**src/rtl/pipeline_ctrl.sv**
```systemverilog
// LEGv8 5-stage control-path sequencer: ID/EX, EX/MEM, MEM/WB control registers,
// operand forwarding selects and load-use stall. Define PIPE_PERF_CNT_EN for perf counters.
module pipeline_ctrl #(
  parameter int unsigned NUM_REGS = 32,
  parameter int unsigned ZERO_REG = 31,
  localparam int unsigned AW = $clog2(NUM_REGS)
) (
  input  logic          clk,
  input  logic          reset,
  input  logic          id_valid,
  input  logic [AW-1:0] id_Rn,
  input  logic [AW-1:0] id_Ab,
  input  logic          id_uses_Da,
  input  logic          id_uses_Db,
  input  logic [AW-1:0] id_Rd,
  input  logic          id_RegWren,
  input  logic          id_MemWren,
  input  logic          id_is_load,
  input  logic          id_Shift2Reg,
  input  logic          id_SetFlags,
  input  logic [2:0]    id_ALU_Op,
  input  logic          flush,
  output logic          stall,
  output logic [1:0]    forward_Da,
  output logic [1:0]    forward_Db,
  output logic [2:0]    ex_ALU_Op,
  output logic          ex_Shift2Reg,
  output logic          ex_SetFlags,
  output logic          mem_MemWren,
  output logic          mem_Mem2Reg,
  output logic          wb_RegWren,
  output logic [AW-1:0] wb_Rd
`ifdef PIPE_PERF_CNT_EN
  ,
  output logic [31:0]   stall_count,
  output logic [31:0]   bubble_count,
  output logic [31:0]   fwd_count
`endif
);

  localparam logic [AW-1:0] ZR = AW'(ZERO_REG);

  typedef enum logic [1:0] {
    FWD_RF  = 2'b00,
    FWD_MEM = 2'b01,
    FWD_EX  = 2'b10
  } fwd_sel_e;

  typedef struct packed {
    logic          valid;
    logic [AW-1:0] rd;
    logic          reg_wren;
    logic          mem_wren;
    logic          is_load;
    logic          shift2reg;
    logic          set_flags;
    logic [2:0]    alu_op;
  } ex_stage_t;

  // Later stages keep only the fields something downstream still reads;
  // the EX-only controls would be dead flops past EX.
  typedef struct packed {
    logic          valid;
    logic [AW-1:0] rd;
    logic          reg_wren;
    logic          mem_wren;
    logic          is_load;
  } mem_stage_t;

  typedef struct packed {
    logic          valid;
    logic [AW-1:0] rd;
    logic          reg_wren;
  } wb_stage_t;

  ex_stage_t  ex_q,  ex_d;
  mem_stage_t mem_q, mem_d;
  wb_stage_t  wb_q,  wb_d;

  logic     ex_writes, mem_writes, ex_fwd_ok;
  logic     stall_c, bubble;
  fwd_sel_e fwd_a, fwd_b;

  function automatic fwd_sel_e fwd_select(
    input logic [AW-1:0] addr,
    input logic          ex_src,
    input logic [AW-1:0] ex_rd,
    input logic          mem_src,
    input logic [AW-1:0] mem_rd
  );
    if (ex_src && (ex_rd == addr))
      return FWD_EX;
    else if (mem_src && (mem_rd == addr))
      return FWD_MEM;
    else
      return FWD_RF;
  endfunction

  always_comb begin
    ex_writes  = ex_q.valid  & ex_q.reg_wren  & (ex_q.rd  != ZR);
    mem_writes = mem_q.valid & mem_q.reg_wren & (mem_q.rd != ZR);
    ex_fwd_ok  = ex_writes & ~ex_q.is_load;

    fwd_a = fwd_select(id_Rn, ex_fwd_ok, ex_q.rd, mem_writes, mem_q.rd);
    fwd_b = fwd_select(id_Ab, ex_fwd_ok, ex_q.rd, mem_writes, mem_q.rd);

    stall_c = id_valid & ~flush & ex_writes & ex_q.is_load &
              ((id_uses_Da & (ex_q.rd == id_Rn)) |
               (id_uses_Db & (ex_q.rd == id_Ab)));
    bubble  = ~id_valid | flush | stall_c;
  end

  always_comb begin
    ex_d = '0;
    if (!bubble) begin
      ex_d.valid     = 1'b1;
      ex_d.rd        = id_Rd;
      ex_d.reg_wren  = id_RegWren;
      ex_d.mem_wren  = id_MemWren;
      ex_d.is_load   = id_is_load;
      ex_d.shift2reg = id_Shift2Reg;
      ex_d.set_flags = id_SetFlags;
      ex_d.alu_op    = id_ALU_Op;
    end

    mem_d.valid    = ex_q.valid;
    mem_d.rd       = ex_q.rd;
    mem_d.reg_wren = ex_q.reg_wren;
    mem_d.mem_wren = ex_q.mem_wren;
    mem_d.is_load  = ex_q.is_load;

    wb_d.valid     = mem_q.valid;
    wb_d.rd        = mem_q.rd;
    wb_d.reg_wren  = mem_q.reg_wren;
  end

  always_ff @(posedge clk or posedge reset) begin
    if (reset) begin
      ex_q  <= '0;
      mem_q <= '0;
      wb_q  <= '0;
    end else begin
      ex_q  <= ex_d;
      mem_q <= mem_d;
      wb_q  <= wb_d;
    end
  end

  assign stall        = stall_c;
  assign forward_Da   = fwd_a;
  assign forward_Db   = fwd_b;
  assign ex_ALU_Op    = ex_q.alu_op;
  assign ex_Shift2Reg = ex_q.shift2reg;
  assign ex_SetFlags  = ex_q.set_flags;
  assign mem_MemWren  = mem_q.mem_wren;
  // Qualified by valid so an empty MEM slot (reset or bubble) reads back as 0.
  assign mem_Mem2Reg  = mem_q.valid & ~mem_q.is_load;
  assign wb_RegWren   = wb_q.valid & wb_q.reg_wren;
  assign wb_Rd        = wb_q.rd;

`ifdef PIPE_PERF_CNT_EN
  logic fwd_used;

  assign fwd_used = ((fwd_a != FWD_RF) & id_uses_Da) |
                    ((fwd_b != FWD_RF) & id_uses_Db);

  always_ff @(posedge clk or posedge reset) begin
    if (reset) begin
      stall_count  <= '0;
      bubble_count <= '0;
      fwd_count    <= '0;
    end else begin
      if (stall_c)  stall_count  <= stall_count  + 32'd1;
      if (bubble)   bubble_count <= bubble_count + 32'd1;
      if (fwd_used) fwd_count    <= fwd_count    + 32'd1;
    end
  end
`endif

endmodule

```
**config.mk**
```make
export PLATFORM = ihp-sg13g2
export DESIGN_NAME = pipeline_ctrl
export DESIGN_NICKNAME = d
export VERILOG_FILES = /design/src/rtl/pipeline_ctrl.sv
export SDC_FILE = /design/constraint.sdc
export NUM_CORES = 1
export LEC_CHECK = 0
export BUFFER_PORTS_ARGS = -buffer_cell sg13g2_buf_2
export CAP_MARGIN = 25
export CORE_MARGIN = 20
export CORE_UTILIZATION = 30
export DETAILED_ROUTE_END_ITERATION = 12
export PLACE_DENSITY_LB_ADDON = 0.12
export RECOVER_POWER = 50
export SYNTH_ARGS = -nofsm -noshare
export SYNTH_HDL_FRONTEND = slang
export SYNTH_SLANG_ARGS = --single-unit
```
**constraint.sdc**
```tcl
create_clock -name clk -period 2.1 [get_ports clk]
set_input_delay 0.525 -clock clk [delete_from_list [all_inputs] [get_ports clk]]
set_output_delay 0.525 -clock clk [all_outputs]
set_load 0.05 [all_outputs]
```
Word-level counts from Yosys, hierarchy flattened
Index checks and enable logic that the tools add are counted.

Flip-flop bits (word level): 30. Input bits: 29. Output and inout port bits: 18. Logic and storage cells: 51.

Equality and inequality tests: 6. Mux-type cells: 5. Bitwise logic cells: 20. Reduce and logical (&&, ||, !) cells: 4.

Operators by type and width (count): 5-bit equality test (4); 14-bit 2-to-1 mux (1); 1-bit AND (13); 5-bit inequality test (second input constant) (2); 1-bit logical AND (4); 2-bit 2-to-1 mux (2); 1-bit NOT (4); 1-bit bitwise OR (3); 1-bit 2-to-1 mux (2).

Logic depth before layout (Yosys ltp)
Gate-level depths: netlist (run 1).

Depth in word-level cells: 7. Depth in mapped cells: 6. Gate-level depth less buffers: 5.

Worst setup path after synthesis (run 1)
OpenSTA, ideal clock, no wires.

Path type: in2out. Start: in id_Ab[4]. End: out forward_Db[0]. Arrival: 1.611 ns. Required time: 1.575 ns. Slack: -0.036 ns. Stages: 4. Path buffers: 0. Cell sequence: xor2_1 -> nor3_2 -> and4_1 -> nor4_1.

Longest elaborated chain between the ends: 4. Elaborated cells between the ends (all ways): 6. Classes of those cells: eq/ne (2); mux (2); reduce/logical (2).

Ends and longest elaborated chain: from (decl) (RTL line 12) `input logic [AW-1:0] id_Ab,`; 5-bit equality test (RTL line 93) `else if (mem_src && (mem_rd == addr))`; 1-bit logical AND (RTL line 93); 1-bit 2-to-1 mux (RTL line 93); 2-bit 2-to-1 mux * (RTL line 91) `if (ex_src && (ex_rd == addr))`; to (decl) (RTL line 25) `output logic [1:0] forward_Db,`.

Mark *: on every way between the ends. The rest lies on a longest branch, timed or not.

Final worst setup path (run 1)
Start: reg ex_q[8] in the netlist's numbering. End: out forward_Db[0].

Longest elaborated chain between the ends: 5. Elaborated cells between the ends (all ways): 6. Classes of those cells: eq/ne (2); mux (1); bitwise (2); reduce/logical (1).

Ends and longest elaborated chain: from (decl) (RTL line 76) `ex_stage_t ex_q, ex_d;`; from (signal assigned) (RTL line 139) `ex_q <= '0;`; from (signal assigned) (RTL line 143) `ex_q <= ex_d;`; 5-bit inequality test (RTL line 100) `ex_writes = ex_q.valid & ex_q.reg_wren & (ex_q.rd != ZR);`; 1-bit AND (RTL line 100); 1-bit AND (RTL line 102) `ex_fwd_ok = ex_writes & ~ex_q.is_load;`; 1-bit logical AND * (RTL line 91); 2-bit 2-to-1 mux * (RTL line 91).

Marks and branches as above.

==> results by stage, run 1 <==
Yosys:
- The library cell with the largest summed area after synthesis is sg13g2_dfrbpq_1.
- The distinct cell type count after synthesis is 20.
- The fraction of the mapped netlist area in compound gates is approximately 1.3%.
- The share of the yosys chip area belonging to registers is between 60% and 70%.
- Dividing the synthesized area by the synthesized cell count gives 20.3 sq um.
- The synthesized netlist occupies a cell area of 2300 sq um.
- After Yosys synthesis, and, or, nand and nor cells account for 14.8% of the synthesized area.
- In the post-synthesis netlist, the biggest area contributors are sg13g2_dfrbpq_1 (64%), sg13g2_xor2_1 (10%), sg13g2_nor2_1 (4.7%), sg13g2_inv_1 (3.8%), sg13g2_buf_1 (2.5%).
- When the netlist entered floorplanning its net count stood at between 100 and 150.
- By area, the combinational part of the netlist is dominated by simple AND/OR/NAND/NOR gates.
- The synthesized netlist cell count is around 110.
- The multiplexer share of the synthesized area is 0%.
- Counting instances in the post-synthesis netlist gives the leading cell types as sg13g2_dfrbpq_1 (30), sg13g2_inv_1 (16), sg13g2_xor2_1 (16), sg13g2_nor2_1 (15), sg13g2_buf_1 (8).
- The leading register cell type out of synthesis is sg13g2_dfrbpq_1.
- After synthesis the netlist holds a flip-flop and latch count of 30.
- Summed over its instances, the top area cell type makes up ~64% of the synthesized netlist area.
- For this run, the number of Yosys warnings is 1.
- The xor-xnor portion of the synthesized cell area is between 10% and 20%.
- sg13g2_dfrbpq_1 is the most common cell in the netlist.

Floorplan:
- The core area is roughly 7200 sq um.
- The top-level I/O count is 47.
- The floorplan step defined a die boundary enclosing between 15000 and 20000 sq um.
- The initial core utilization is a little under a third.
- Row generation in the floorplan step produced 22 rows.
- Measured along the x axis, the die boundary spans between 100 and 150 microns.
- Tap insertion was completed with 0 tapcells.
- The die height is 128 microns.

Route:
- The number of DRC markers in iteration 0 is 53.
- Dividing the detail-routed wire length by the instance count gives about 25 microns.
- The count of vias placed by the detailed router is slightly above 800.
- Using the TritonRoute via totals, the vias-per-cell ratio works out to 4.89.
- The wire length on Metal2 is 2310 microns.
- The routed length on Metal3 is around 1800 microns.
- The final antenna-violating net count is 0.
- The detailed-router iteration count before antenna repair is 4.
- The final routed wirelength across all metal layers is around 4200 microns.
- After detailed routing, the Metal4 layer carries 69 microns of wire.
- The detailed-route DRC error count is 0.

Global route:
- The aggregate global routing overflow is 0.
- Global routing used just under 4% of the available tracks across all layers.
- The global-route wire length before repair is 6390 microns.
- The number of antenna violations at the first check in global routing came to 0.
- Entering global routing, the biggest net connects 9 pins.
- The number of global-route vias before repair is between 900 and 1000.

Layout:
- Cells with a size suffix above 1 make up between 30% and 40% of the layout.
- From synthesis to final layout, the design area changed by 23.6%.
- The final antenna diode count is 0.
- The number of nets in the final layout is a little under 200.

Power and ir drop:
- The sequential cell fraction of total power is between 60% and 70%.
- The power per unit of standard cell area is 412 nW/um^2.
- The maximum vdd drop is between 0.003 and 0.004 V.
- Of the total power, the clock network draws between 20% and 30%.
- The internal portion of the total power is 0.992 mW.
- Net switching is 15.2% of the power.
- The switching power of the nets is approximately 0.18 mW.
- The share of power burned in combinational logic is approximately 7%.
- The analysis attributes to cell leakage a power of roughly 280 nW.

Job:
- Across the run, the number of max-cap violations was 0.

Worst setup path:
- Data on the critical path is required at its endpoint by 1570 ps.
- The data arrival time at the worst-slack endpoint is 1220 ps.
- The signal on the critical path passes through nand4_1 -> o21ai_1 -> nor2_1 -> and4_1 -> nor4_2 -> buf_2.
- The highest cell delay on the worst timing path is 230 ps.
- The worst setup path is captured at a primary output.
- The worst-path maximum fanout is 4.
- On the critical path, the stage with the largest delay is an instance of sg13g2_dfrbpq_1.
- STA classifies the critical path startpoint as a register.
- The worst-case reg-to-reg path depth is 6.
- The category of the most critical setup path is register to primary output.

Hold path:
- The worst hold path belongs to the class register to register.
- The count of cells along the worst hold path is 0.

STA:
- The count of endpoints failing hold in the final timing report was 0.
- The highest clock rate is 574 MHz.
- The clock period minus worst slack is ~1700 ps.
- The number of endpoints failing setup at the final stage is 0.
- For the pin with the worst max-slew slack, the measured transition is approximately 210 ps.
- For the final routed database, the setup TNS stands at 0 ps.
- The worst max-slew margin expressed relative to the limit is between 90 and 100%.
- The number of max-fanout violations in the final report is 0.
- On the final layout, the worst clock skew is 4.55 ps.
- Setup repair after global routing left no endpoint under its margin.
- Of the available clock period, the critical path in the final layout requires between 80% and 90%.
- The worst hold-check slack is slightly below 200 ps.
- The final max-slew violation count is 0.

CTS:
- The number of gates resized after CTS was 0.
- CTS built an H-tree with a depth of 3.
- The maximum count of clock buffers along a single path is 2.
- Clock tree synthesis inserted a total of 9 buffers.
- The setup fix buffers added after clock tree synthesis is 0.
- The sink count of the clock tree is 30.
- The CTS clock-pin slew for the worst setup and hold paths is around 30 ps.
- The number of hold buffers added after CTS was 0.
- The CTS tree is built.
- The tree is rooted in a sg13g2_buf_4.
- The latest clock arrival within the worst-skew pair is approximately 210 ps.

Placement:
- Routability-driven placement finished with a final weighted congestion of approximately 0.51.
- The count of buffers from port buffering is between 40 and 50.
- The final HPWL from detailed placement is 3550 microns.

Status:
- The run finished with clean final reports.
[sequential cells by signal (all words and copies together), names as in the netlist]
register,cells
wb_Rd,5
ex_SetFlags,1
mem_q,8
ex_q,9
mem_MemWren,1
ex_Shift2Reg,1
ex_ALU_Op,3
wb_q,2
[power by group through the flow]
stage | logic, mW | registers (mW) | clock network (mW)
floorplan | 0.0487 | 0.814 | 0
global placement | 0.0837 | 0.813 | 0
detailed placement | 0.0845 | 0.813 | 0
CTS | 0.0846 | 0.805 | 0.293
global route | 0.0908 | 0.806 | 0.317
finish | 0.0833 | 0.805 | 0.281
[stage by stage]
step                      power (mW)  cell area (sq um)  cells  setup slack, ps  util [%]
after floorplan                0.863               2320    113              247         -
after global placement         0.897               2700    156              356      37.3
after detailed placement       0.898               2700    156              355      37.3
after CTS                       1.18               2840    167              329      39.3
after global routing            1.21               2840    167              223      39.3
final                           1.17               2840    167              359      39.3
[routing by layer]
layer   vias to the layer above  global-route usage, %  share of wire (%)
Metal1                      478                      -                  -
Metal2                      329                   10.0                 55
Metal3                       10                   6.11                 43
Metal4                        0                      0                1.6
Metal5                        -                      0                  0
[final timing paths]
| check | start | end | slack (ps) |
|---|---|---|---|
| min in group asynchronous | reset | ex_q[6]$_DFF_PP0_ | 780 |
| setup reg to reg | ex_q[10]$_DFF_PP0_ | ex_q[9]$_DFF_PP0_ | 1030 |
| hold reg to reg | ex_q[6]$_DFF_PP0_ | mem_MemWren$_DFF_PP0_ | 190 |
| setup / recovery | ex_q[8]$_DFF_PP0_ | forward_Db[0] | 360 |
| max in group asynchronous | reset | wb_Rd[1]$_DFF_PP0_ | 1270 |
| hold / removal | ex_q[6]$_DFF_PP0_ | mem_MemWren$_DFF_PP0_ | 190 |
[cell type report]
type / instances / area, sq um
Clock buffer: 9 / 131
Clock inverter: 2 / 10.9
Fill cell: 468 / 4390
Inverter: 16 / 87.1
Multi-Input combinational cell: 58 / 680
Sequential cell: 30 / 1470
Timing Repair Buffer: 52 / 461
[placed cells by master (no fill, tap or decap)]
| cell | synthesis | final |
|---|---|---|
| sg13g2_buf_2 | 0 | 46 |
| sg13g2_dfrbpq_1 | 30 | 30 |
| sg13g2_inv_1 | 16 | 18 |
| sg13g2_xor2_1 | 16 | 16 |
| sg13g2_nor2_1 | 15 | 15 |
| sg13g2_buf_4 | 0 | 9 |
| sg13g2_buf_1 | 8 | 6 |
| sg13g2_xnor2_1 | 4 | 4 |
| sg13g2_and2_1 | 3 | 3 |
| sg13g2_and3_1 | 2 | 2 |
| sg13g2_nor3_2 | 2 | 2 |
| sg13g2_nand4_1 | 2 | 2 |
| sg13g2_o21ai_1 | 2 | 2 |
| sg13g2_nor2b_1 | 2 | 2 |
| sg13g2_and4_1 | 2 | 2 |
| sg13g2_or4_1 | 2 | 2 |
| sg13g2_nor4_2 | 0 | 2 |
| sg13g2_a22oi_1 | 1 | 1 |
| sg13g2_nand2_1 | 1 | 1 |
| sg13g2_or2_1 | 1 | 1 |
| sg13g2_nand3_1 | 1 | 1 |
[critical path: cells and delay by family, from the launching register on]
kind / cells / cell delay (ps)
compound gates: 1 / 130
flops: 1 / 230
simple gates: 4 / 470
buf+inv: 1 / 180
[logic make-up after synthesis]
kind of cell,count (synthesis)
flops,30
simple gates,35
xor+xnor,20
compound gates,3
buf+inv,25
Power figures use the tool's default switching activity.
==> run 2, diff against run 1 <==
Settings changed: ABC_AREA set to 1, CORE_ASPECT_RATIO set to 2.
Clock period 2.1 ns to 1.7 ns, I/O delays scaled along.
==> run 2 against run 1 <==
Combinational power up 34%. Via count up 0.98%. Final area up 0.64%. Clock skew down 2.0 ps. Critical endpoint is now forward_Da[0]. Flip-flop and latch count unchanged. Power up 25%. Register-to-register slack worse by 460 ps. Largest cell class unchanged. Non-clock buffer count unchanged. Utilization down 1.1 points. Sequential power up 23%. Setup slack worse by 240 ps. Final cell count down 0.60%. Highest routed layer unchanged.
==> results by stage, run 2 <==
Status:
- The run finished with clean final reports.

Placement:
- The routability-driven placement congestion ratio was 0.512 (+0.97%).
- The pre-CTS setup slack is 105 ps (-249 ps).
- The final HPWL from detailed placement is 3580 microns (+0.78%).
- The count of buffers from port buffering was 46 (unchanged).
- The instance area at placement is 2720 sq um (+0.67%).

Power and ir drop:
- The sequential cell fraction of total power was 68.2% (-0.6 points).
- The leakage power is 302 nW (+6.2%).
- The switching share of total power is 15.3% (+0.14 points).
- The switching power of the nets is 0.224 mW (+26%).
- The maximum vdd drop is 0.00215 V (-35%).
- The share of power burned in combinational logic came to 7.7% (+0.6 points).
- The power per unit of standard cell area is 510 nW/um^2 (+24%).
- The internal power is 1.23 mW (+24%).
- The part of the total power dissipated in the clock network is 24.1% (about the same).

STA:
- The count of endpoints failing hold in the final timing report is 0 (unchanged).
- The final clock skew is 2.52 ps (-2.03 ps).
- The number of endpoints failing setup at the final stage came to 0 (unchanged).
- After layout, the worst path uses approximately 93% of the clock period.
- The worst setup slack after layout is 119 ps (-239 ps).
- Setup repair after global routing left no endpoint under its margin.
- The number of max-fanout violations in the final report is 0 (unchanged).
- The worst hold-check slack is 199 ps (+4.64 ps).
- The pin slew with the least headroom to its limit is 237 ps (+24.9 ps).
- The setup TNS after final layout is 0 ps (unchanged).
- The final max-slew violation count is 0 (unchanged).
- The clock period minus worst slack is 1580 ps.
- The worst max-slew margin expressed relative to the limit was 90.6% (-0.99 points).
- The highest clock rate is 633 MHz.

Hold path:
- For hold timing, the worst endpoint is mem_MemWren$_DFF_PP0_.
- The worst min-delay path class is register to register.
- In this run the most critical hold path is launched from ex_q[6]$_DFF_PP0_.
- The count of cells along the worst hold path is 0 (unchanged).

Worst setup path:
- The startpoint identified for the worst register-to-register timing path is ex_q[11]$_DFF_PP0_.
- STA classifies the critical path endpoint as a primary output.
- The internal reg-to-reg setup slack is 570 ps (-460 ps).
- The critical path is of the primary input to primary output type.
- The worst-path maximum fanout is 2 (-2).
- The data required time at the worst endpoint was 1270 ps (-300 ps).
- The worst reg2reg path endpoint is ex_q[6]$_DFF_PP0_.
- The worst-case reg-to-reg path depth is 9 (+3).
- The data arrival time at the worst-slack endpoint is 1160 ps (-60 ps).
- The kind of launch point of the worst setup path is a primary input.

Global route:
- The global routing usage summed across all routing layers is 3.78% (-0.13 points).
- The aggregate global routing overflow is 0 (unchanged).
- The Metal2 demand-to-capacity share in global routing was 11.2% (+1.2 points).
- In this run the most used layer during global routing was Metal2.
- The Metal3 routing resource usage after global routing is 4.91% (-1.2 points).
- The global-route wire length before repair is 6280 microns (-1.8%).
- The number of global-route vias before repair is 891 (-5.9%).
- The number of antenna violations at the first check in global routing is 0 (unchanged).
- The Metal4 demand-to-capacity share in global routing is 0% (unchanged).
- The largest net degree at the start of global routing is 9 (unchanged).

Yosys:
- The share of the yosys chip area belonging to registers is 63.3% (-0.65 points).
- The number of warning messages in the yosys log is 1 (unchanged).
- The count of state elements after synthesis is 30 (unchanged).
- sg13g2_dfrbpq_1 takes more of the synthesized area than any other cell.
- In the post-synthesis netlist, the biggest area contributors are sg13g2_dfrbpq_1 (63%), sg13g2_xor2_1 (6.9%), sg13g2_xnor2_1 (5.6%), sg13g2_nor2b_2 (5.5%), sg13g2_nand2_1 (3.1%).
- The average cell area after synthesis is 20.7 sq um (+1.9%).
- The synthesized netlist cell count is 112 (-0.88%).
- After synthesis, the most frequently instantiated cells are sg13g2_dfrbpq_1 (30), sg13g2_xor2_1 (11), sg13g2_nand2_1 (10), sg13g2_nor2b_2 (10), sg13g2_xnor2_1 (9).
- The post-synthesis instance area is 2320 sq um (+1.0%).
- The leading register cell type out of synthesis is sg13g2_dfrbpq_1.
- The distinct cell type count after synthesis came to 19 (-5.0%).
- The area share of the leading cell type in the synthesized netlist is 63.3% (-0.65 points).
- Among all cell types in the netlist, the one instantiated most often is sg13g2_dfrbpq_1.
- The post-synthesis net count was 141 (-0.70%).

Route:
- The count of vias placed by the detailed router is 825 (+0.98%).
- The wire length on Metal2 is 2650 microns (+15%).
- The total Metal4 wirelength after detailed routing is 76 microns (+10%).
- The final routed wire length divided by cell count came to 25.5 microns (+1.7%).
- The routed length on Metal3 is 1500 microns (-17%).
- The detailed-router iteration count before antenna repair is 4 (unchanged).
- The final routed wirelength across all metal layers is 4230 microns (+1.1%).
- The final antenna-violating net count is 0 (unchanged).
- The detailed-route DRC error count is 0 (unchanged).
- The number of DRC markers in iteration 0 is 28 (-47%).
- The vias per cell came to 4.97 (+1.6%).

CTS:
- The CTS clock-pin slew for the worst setup and hold paths was 30 ps (about the same).
- The total CTS buffers is 9 (unchanged).
- The sink count of the clock tree is 30 (unchanged).
- The H-tree level count is 3 (unchanged).
- The latest clock arrival within the worst-skew pair is 210 ps (about the same).
- The maximum count of clock buffers along a single path was 2 (unchanged).
- The quantity of hold-fixing buffers added after cts is 0 (unchanged).
- The cell sitting at the root of the clock tree is a sg13g2_buf_4.
- TritonCTS built the clock tree.
- The setup fix buffers added after clock tree synthesis came to 0 (unchanged).
- The post-cts sizing count is 0 (unchanged).

Floorplan:
- The overall die area was 16800 sq um (+3.3%).
- The core area is 7490 sq um (+3.7%).
- The top-level I/O count is 47 (unchanged).
- The initial core utilization came to 31.0% (-0.81 points).
- The number of rows in the core area was 32 (+45%).
- The total number of tap cells came to 0 (unchanged).
- The die boundary width is 102 microns (-20%).
- The die height is 164 microns (+29%).

Layout:
- The signed area change from the synthesized netlist to the final layout is 23.1%.
- The filler cell count in the final layout is 483 (+3.2%).
- The final antenna diode count is 0 (unchanged).
- The most common cell after layout, fill and taps aside is sg13g2_buf_2.
- The share of final-layout standard cells stronger than drive strength 1 is 44.6% (+9.2 points).
- The number of nets in the final layout was 195 (-0.51%).
- The post-layout instance area is 2860 sq um (+0.64%).
- The flip-flop count of the largest register after layout came to 9 (unchanged).
- The final core area utilization was 38.2% (-1.1 points).
- In the layout the commonest cells are sg13g2_buf_2 (47), sg13g2_dfrbpq_1 (30), sg13g2_xor2_1 (11).
- The register with the most flip-flops is ex_q.

Job:
- The number of maximum-capacitance violations is 0 (unchanged).
==> run 2: cell families after synthesis <==
| kind of cell | share of synthesized area (%) |
|---|---|
| buffers and inverters | 5.24 |
| AND/OR/NAND/NOR | 18.5 |
| flip-flops | 63.3 |
| XOR/XNOR | 12.5 |
| AO/OA/AOI/OAI | 0.391 |
==> run 2: how the worst max path moves through the flow <==
stage                       start       endpoint  slack (ps)  cells past startpoint
2_1_floorplan            id_Rn[1]  forward_Da[0]         200                      6
3_3_place_gp             id_Rn[1]  forward_Da[0]         110                      6
3_5_place_dp             id_Rn[1]  forward_Da[0]         110                      6
4_1_cts                  id_Rn[1]  forward_Da[0]         100                      6
5_1_grt        ex_q[11]$_DFF_PP0_          stall          30                      8
6_report                 id_Rn[1]  forward_Da[0]         120                      6
==> run 2: cell type report <==
| cell class | count | area [sq um] | area share (%) |
|---|---|---|---|
| flip-flops and latches | 30 | 1470 | 51.4 |
| inverters | 7 | 39.9 | 1.40 |
| repair buffers | 52 | 463 | 16.2 |
| clock buffers | 9 | 131 | 4.57 |
| clock inverters | 2 | 10.9 | 0.381 |
| multi-input cells | 66 | 744 | 26.0 |
==> run 2: routing by layer <==
layer,share of wire (%),vias to the layer above
Metal1,-,475
Metal2,63,341
Metal3,35,9
Metal4,1.8,0
Metal5,0,-
==> run 2: power by group through the flow <==
stage / registers (mW) / logic, mW / clock network, mW
final: 0.994 / 0.112 / 0.351
after global routing: 0.996 / 0.121 / 0.392
after CTS: 0.995 / 0.114 / 0.365
after detailed placement: 1.00 / 0.114 / 0
after global placement: 1.00 / 0.113 / 0
after floorplan: 1.01 / 0.0692 / 0
==> run 2: worst max-delay path, stage by stage <==
cell	delay, ps
sg13g2_buf_2	70
sg13g2_xor2_1	100
sg13g2_nor3_1	160
sg13g2_nand4_1	180
sg13g2_nor2_2	70
sg13g2_buf_2	150
==> run 2: stage by stage <==
step | total power, mW | instances
3_3_place_gp | 1.12 | 155
3_5_place_dp | 1.12 | 155
5_1_grt | 1.51 | 166
6_report | 1.46 | 166
2_1_floorplan | 1.07 | 112
4_1_cts | 1.47 | 166
==> run 3, diff against run 2 <==
Settings changed: PLACE_DENSITY set to 0.54, PLACE_DENSITY_LB_ADDON 0.12 to unset.
==> run 3 against run 2 <==
Hold slack improved by 5.0 ps. Critical path depth rose by 2. Sequential share of layout area increased by 0.13 points. First-iteration DRC count rose by 100%. Via count fell by 2.1%. Power rose by 0.26%. Global-route usage increased by 0.069 points. Non-clock buffer count fell by 1. Final area fell by 0.25%. Maximum frequency increased by 1.3%. Count of clock-buffer cells in the layout did not move. Combinational power about the same. Critical path type is now register to primary output. Largest cell class unchanged.
==> results by stage, run 3 (synthesis results as in run 2) <==
Status:
- The run finished with clean final reports.

Placement:
- The count of buffers from port buffering is 46 (unchanged).
- The routability-driven placement congestion ratio is 0.502 (-1.9%).
- The placed cell count is 154 (-0.65%).
- The final HPWL from detailed placement is 3600 microns (+0.55%).

Route:
- The detailed-router iteration count before antenna repair is 4 (unchanged).
- The final antenna-violating net count was 0 (unchanged).
- The final routed wire length divided by cell count is 25.9 microns (+1.6%).
- The detailed-route DRC error count is 0 (unchanged).
- The vias per cell was 4.90 (-1.5%).
- The final routed wirelength across all metal layers is 4270 microns (+1.0%).
- The number of DRC markers in iteration 0 is 57 (+100%).
- The count of vias placed by the detailed router is 808 (-2.1%).

Power and ir drop:
- The power per unit of standard cell area was 513 nW/um^2 (+0.51%).
- The maximum vdd drop is 0.00226 V (+5.5%).
- The leakage power is 299 nW (-0.95%).
- The switching power of the nets is 0.228 mW (+1.9%).
- The share of power burned in combinational logic is 7.7% (about the same).
- The sequential cell fraction of total power is 68.0% (-0.2 points).
- The switching share of total power is 15.6% (+0.25 points).
- The internal power came to 1.23 mW (about the same).
- The part of the total power dissipated in the clock network is 24.3% (+0.2 points).

STA:
- The worst hold-check slack was 204 ps (+5.00 ps).
- The final max-slew violation count was 0 (unchanged).
- The final clock skew came to 2.17 ps (-0.346 ps).
- The number of max-fanout violations in the final report was 0 (unchanged).
- The highest clock rate is 641 MHz (+1.3%).
- The setup TNS after final layout is 0 ps (unchanged).
- The clock period minus worst slack is 1560 ps (-20.0 ps).
- The worst max-slew margin expressed relative to the limit is 90.8% (+0.21 points).
- Setup repair after global routing left no endpoint under its margin.
- The ratio of final minimum period to clock period is 91.8% (-1.2 points).
- The count of endpoints failing hold in the final timing report is 0 (unchanged).
- The pin slew with the least headroom to its limit was 231 ps (-5.37 ps).
- The number of endpoints failing setup at the final stage came to 0 (unchanged).

Worst setup path:
- The worst-path maximum fanout is 4 (+2).
- In this design, the critical path's most frequently occurring cell is sg13g2_nor2_2.
- The library cell contributing the largest single delay on the critical path is sg13g2_dfrbpq_1.
- The origin of the worst setup path is ex_q[10]$_DFF_PP0_.
- STA classifies the critical path startpoint as a register.
- The worst register-to-register path begins at ex_q[11]$_DFF_PP0_.
- The internal reg-to-reg setup slack is 590 ps (+20 ps).
- The critical path ends at forward_Db[0].
- The signal on the critical path passes through nand2_1 -> inv_1 -> nand4_1 -> nand3_1 -> or2_1 -> nor2_2 -> nor2_2 -> buf_2.
- The data arrival time at the worst-slack endpoint is 1140 ps (-20 ps).
- The highest cell delay on the worst timing path was 220 ps (+40 ps).
- The worst reg2reg path endpoint is ex_q[10]$_DFF_PP0_.
- The worst-case reg-to-reg path depth is 9 (unchanged).
- The critical path in this run is classified as register to primary output.
- The kind of end point of the critical path is a primary output.
- The data required time at the worst endpoint is 1270 ps (about the same).

Layout:
- The final standard cell count with taps included and fillers excluded is 165 (-0.60%).
- The filler cell count in the final layout came to 504 (+4.3%).
- The flip-flop count of the largest register after layout is 9 (unchanged).
- Leaving out fill and tap cells, the most frequent cell in the layout is sg13g2_buf_2.
- The number of nets in the final layout came to 194 (-0.51%).
- The final antenna diode count is 0 (unchanged).
- In the layout the commonest cells are sg13g2_buf_2 (47), sg13g2_dfrbpq_1 (30), sg13g2_xor2_1 (11).
- The signed area change from the synthesized netlist to the final layout is 22.8%.
- The share of final-layout standard cells stronger than drive strength 1 is 44.8% (+0.27 points).
- The register with the most flip-flops is ex_q.

CTS:
- The latest clock arrival within the worst-skew pair is 220 ps (about the same).
- TritonCTS built the clock tree.
- The setup fix buffers added after clock tree synthesis was 0 (unchanged).
- The H-tree level count was 3 (unchanged).
- The root buffer cell chosen for the clock tree is sg13g2_buf_4.
- The maximum count of clock buffers along a single path is 2 (unchanged).
- The CTS clock-pin slew for the worst setup and hold paths is 40 ps (about the same).
- The quantity of hold-fixing buffers added after cts was 0 (unchanged).
- The total CTS buffers is 9 (unchanged).
- The sink count of the clock tree is 30 (unchanged).
- The post-cts sizing count is 0 (unchanged).

Hold path:
- The path class of the tightest hold or removal check is register to register.

Global route:
- The global routing usage summed across all routing layers is 3.85% (+0.069 points).
- The number of antenna violations at the first check in global routing came to 0 (unchanged).
- The aggregate global routing overflow is 0 (unchanged).
- The global-route wire length before repair is 6100 microns (-2.9%).
- The largest net degree at the start of global routing is 9 (unchanged).
- The number of global-route vias before repair was 836 (-6.2%).

Floorplan:
- The top-level I/O count came to 47 (unchanged).
- The core area is 7490 sq um (unchanged).
- The total number of tap cells is 0 (unchanged).
- The die boundary width is 102 microns (unchanged).
- The overall die area is 16800 sq um (unchanged).
- The initial core utilization is 31.0% (unchanged).
- The number of rows in the core area is 32 (unchanged).
- The die height is 164 microns (unchanged).

Job:
- The number of maximum-capacitance violations is 0 (unchanged).
## run 3: cell count changes in the layout (fill, tap and decap cells not counted), sizes merged
cell / before / now
buf: 61 / 60
## run 3: how the worst min path moves through the flow
stage,from,endpoint,slack (ps),depth (start not counted)
4_1_cts,ex_q[6]$_DFF_PP0_,mem_MemWren$_DFF_PP0_,200,0
6_report,ex_q[6]$_DFF_PP0_,mem_MemWren$_DFF_PP0_,200,0
3_3_place_gp,ex_q[6]$_DFF_PP0_,mem_MemWren$_DFF_PP0_,180,0
5_1_grt,ex_q[7]$_DFF_PP0_,mem_q[2]$_DFF_PP0_,210,0
3_5_place_dp,ex_q[6]$_DFF_PP0_,mem_MemWren$_DFF_PP0_,190,0
2_1_floorplan,ex_q[6]$_DFF_PP0_,mem_MemWren$_DFF_PP0_,180,0
## run 3: metrics by stage
stage               power (mW)  util [%]  cell area (sq um)  setup WS [ps]
floorplan                 1.07         -               2340            198
global placement          1.11      36.2               2710            139
detailed placement        1.12      36.2               2710            135
CTS                       1.47      38.1               2850            130
global route              1.51      38.1               2850           62.2
finish                    1.46      38.1               2850            139
## run 3: critical path, delay by kind of cell, from the launching register on
| family | cells | cell delay (ps) |
|---|---|---|
| flops | 1 | 220 |
| simple gates | 6 | 500 |
| buf+inv | 2 | 190 |
## run 3: metal layers
metal   wire, microns  vias to the layer above  part of all wire (%)  global-route usage (%)
Metal2           2870                      328                    67                    12.4
Metal1              -                      474                     -                       -
Metal4             26                        0                  0.61                       0
Metal5              0                        -                     0                       0
Metal3           1380                        6                    32                    4.32
## run 3: layout make-up
class	count	area [sq um]	share of cell area, %
multi-input cells	66	744	26.1
flip-flops and latches	30	1470	51.6
clock buffers	9	131	4.58
clock inverters	2	10.9	0.382
repair buffers	51	455	16.0
inverters	7	39.9	1.40
## run 3: power groups by stage
stage	clock network, mW	logic (mW)	registers, mW
2_1_floorplan	0	0.0692	1.01
3_3_place_gp	0	0.112	1.00
3_5_place_dp	0	0.113	1.00
4_1_cts	0.365	0.114	0.994
5_1_grt	0.392	0.120	0.995
6_report	0.355	0.112	0.994
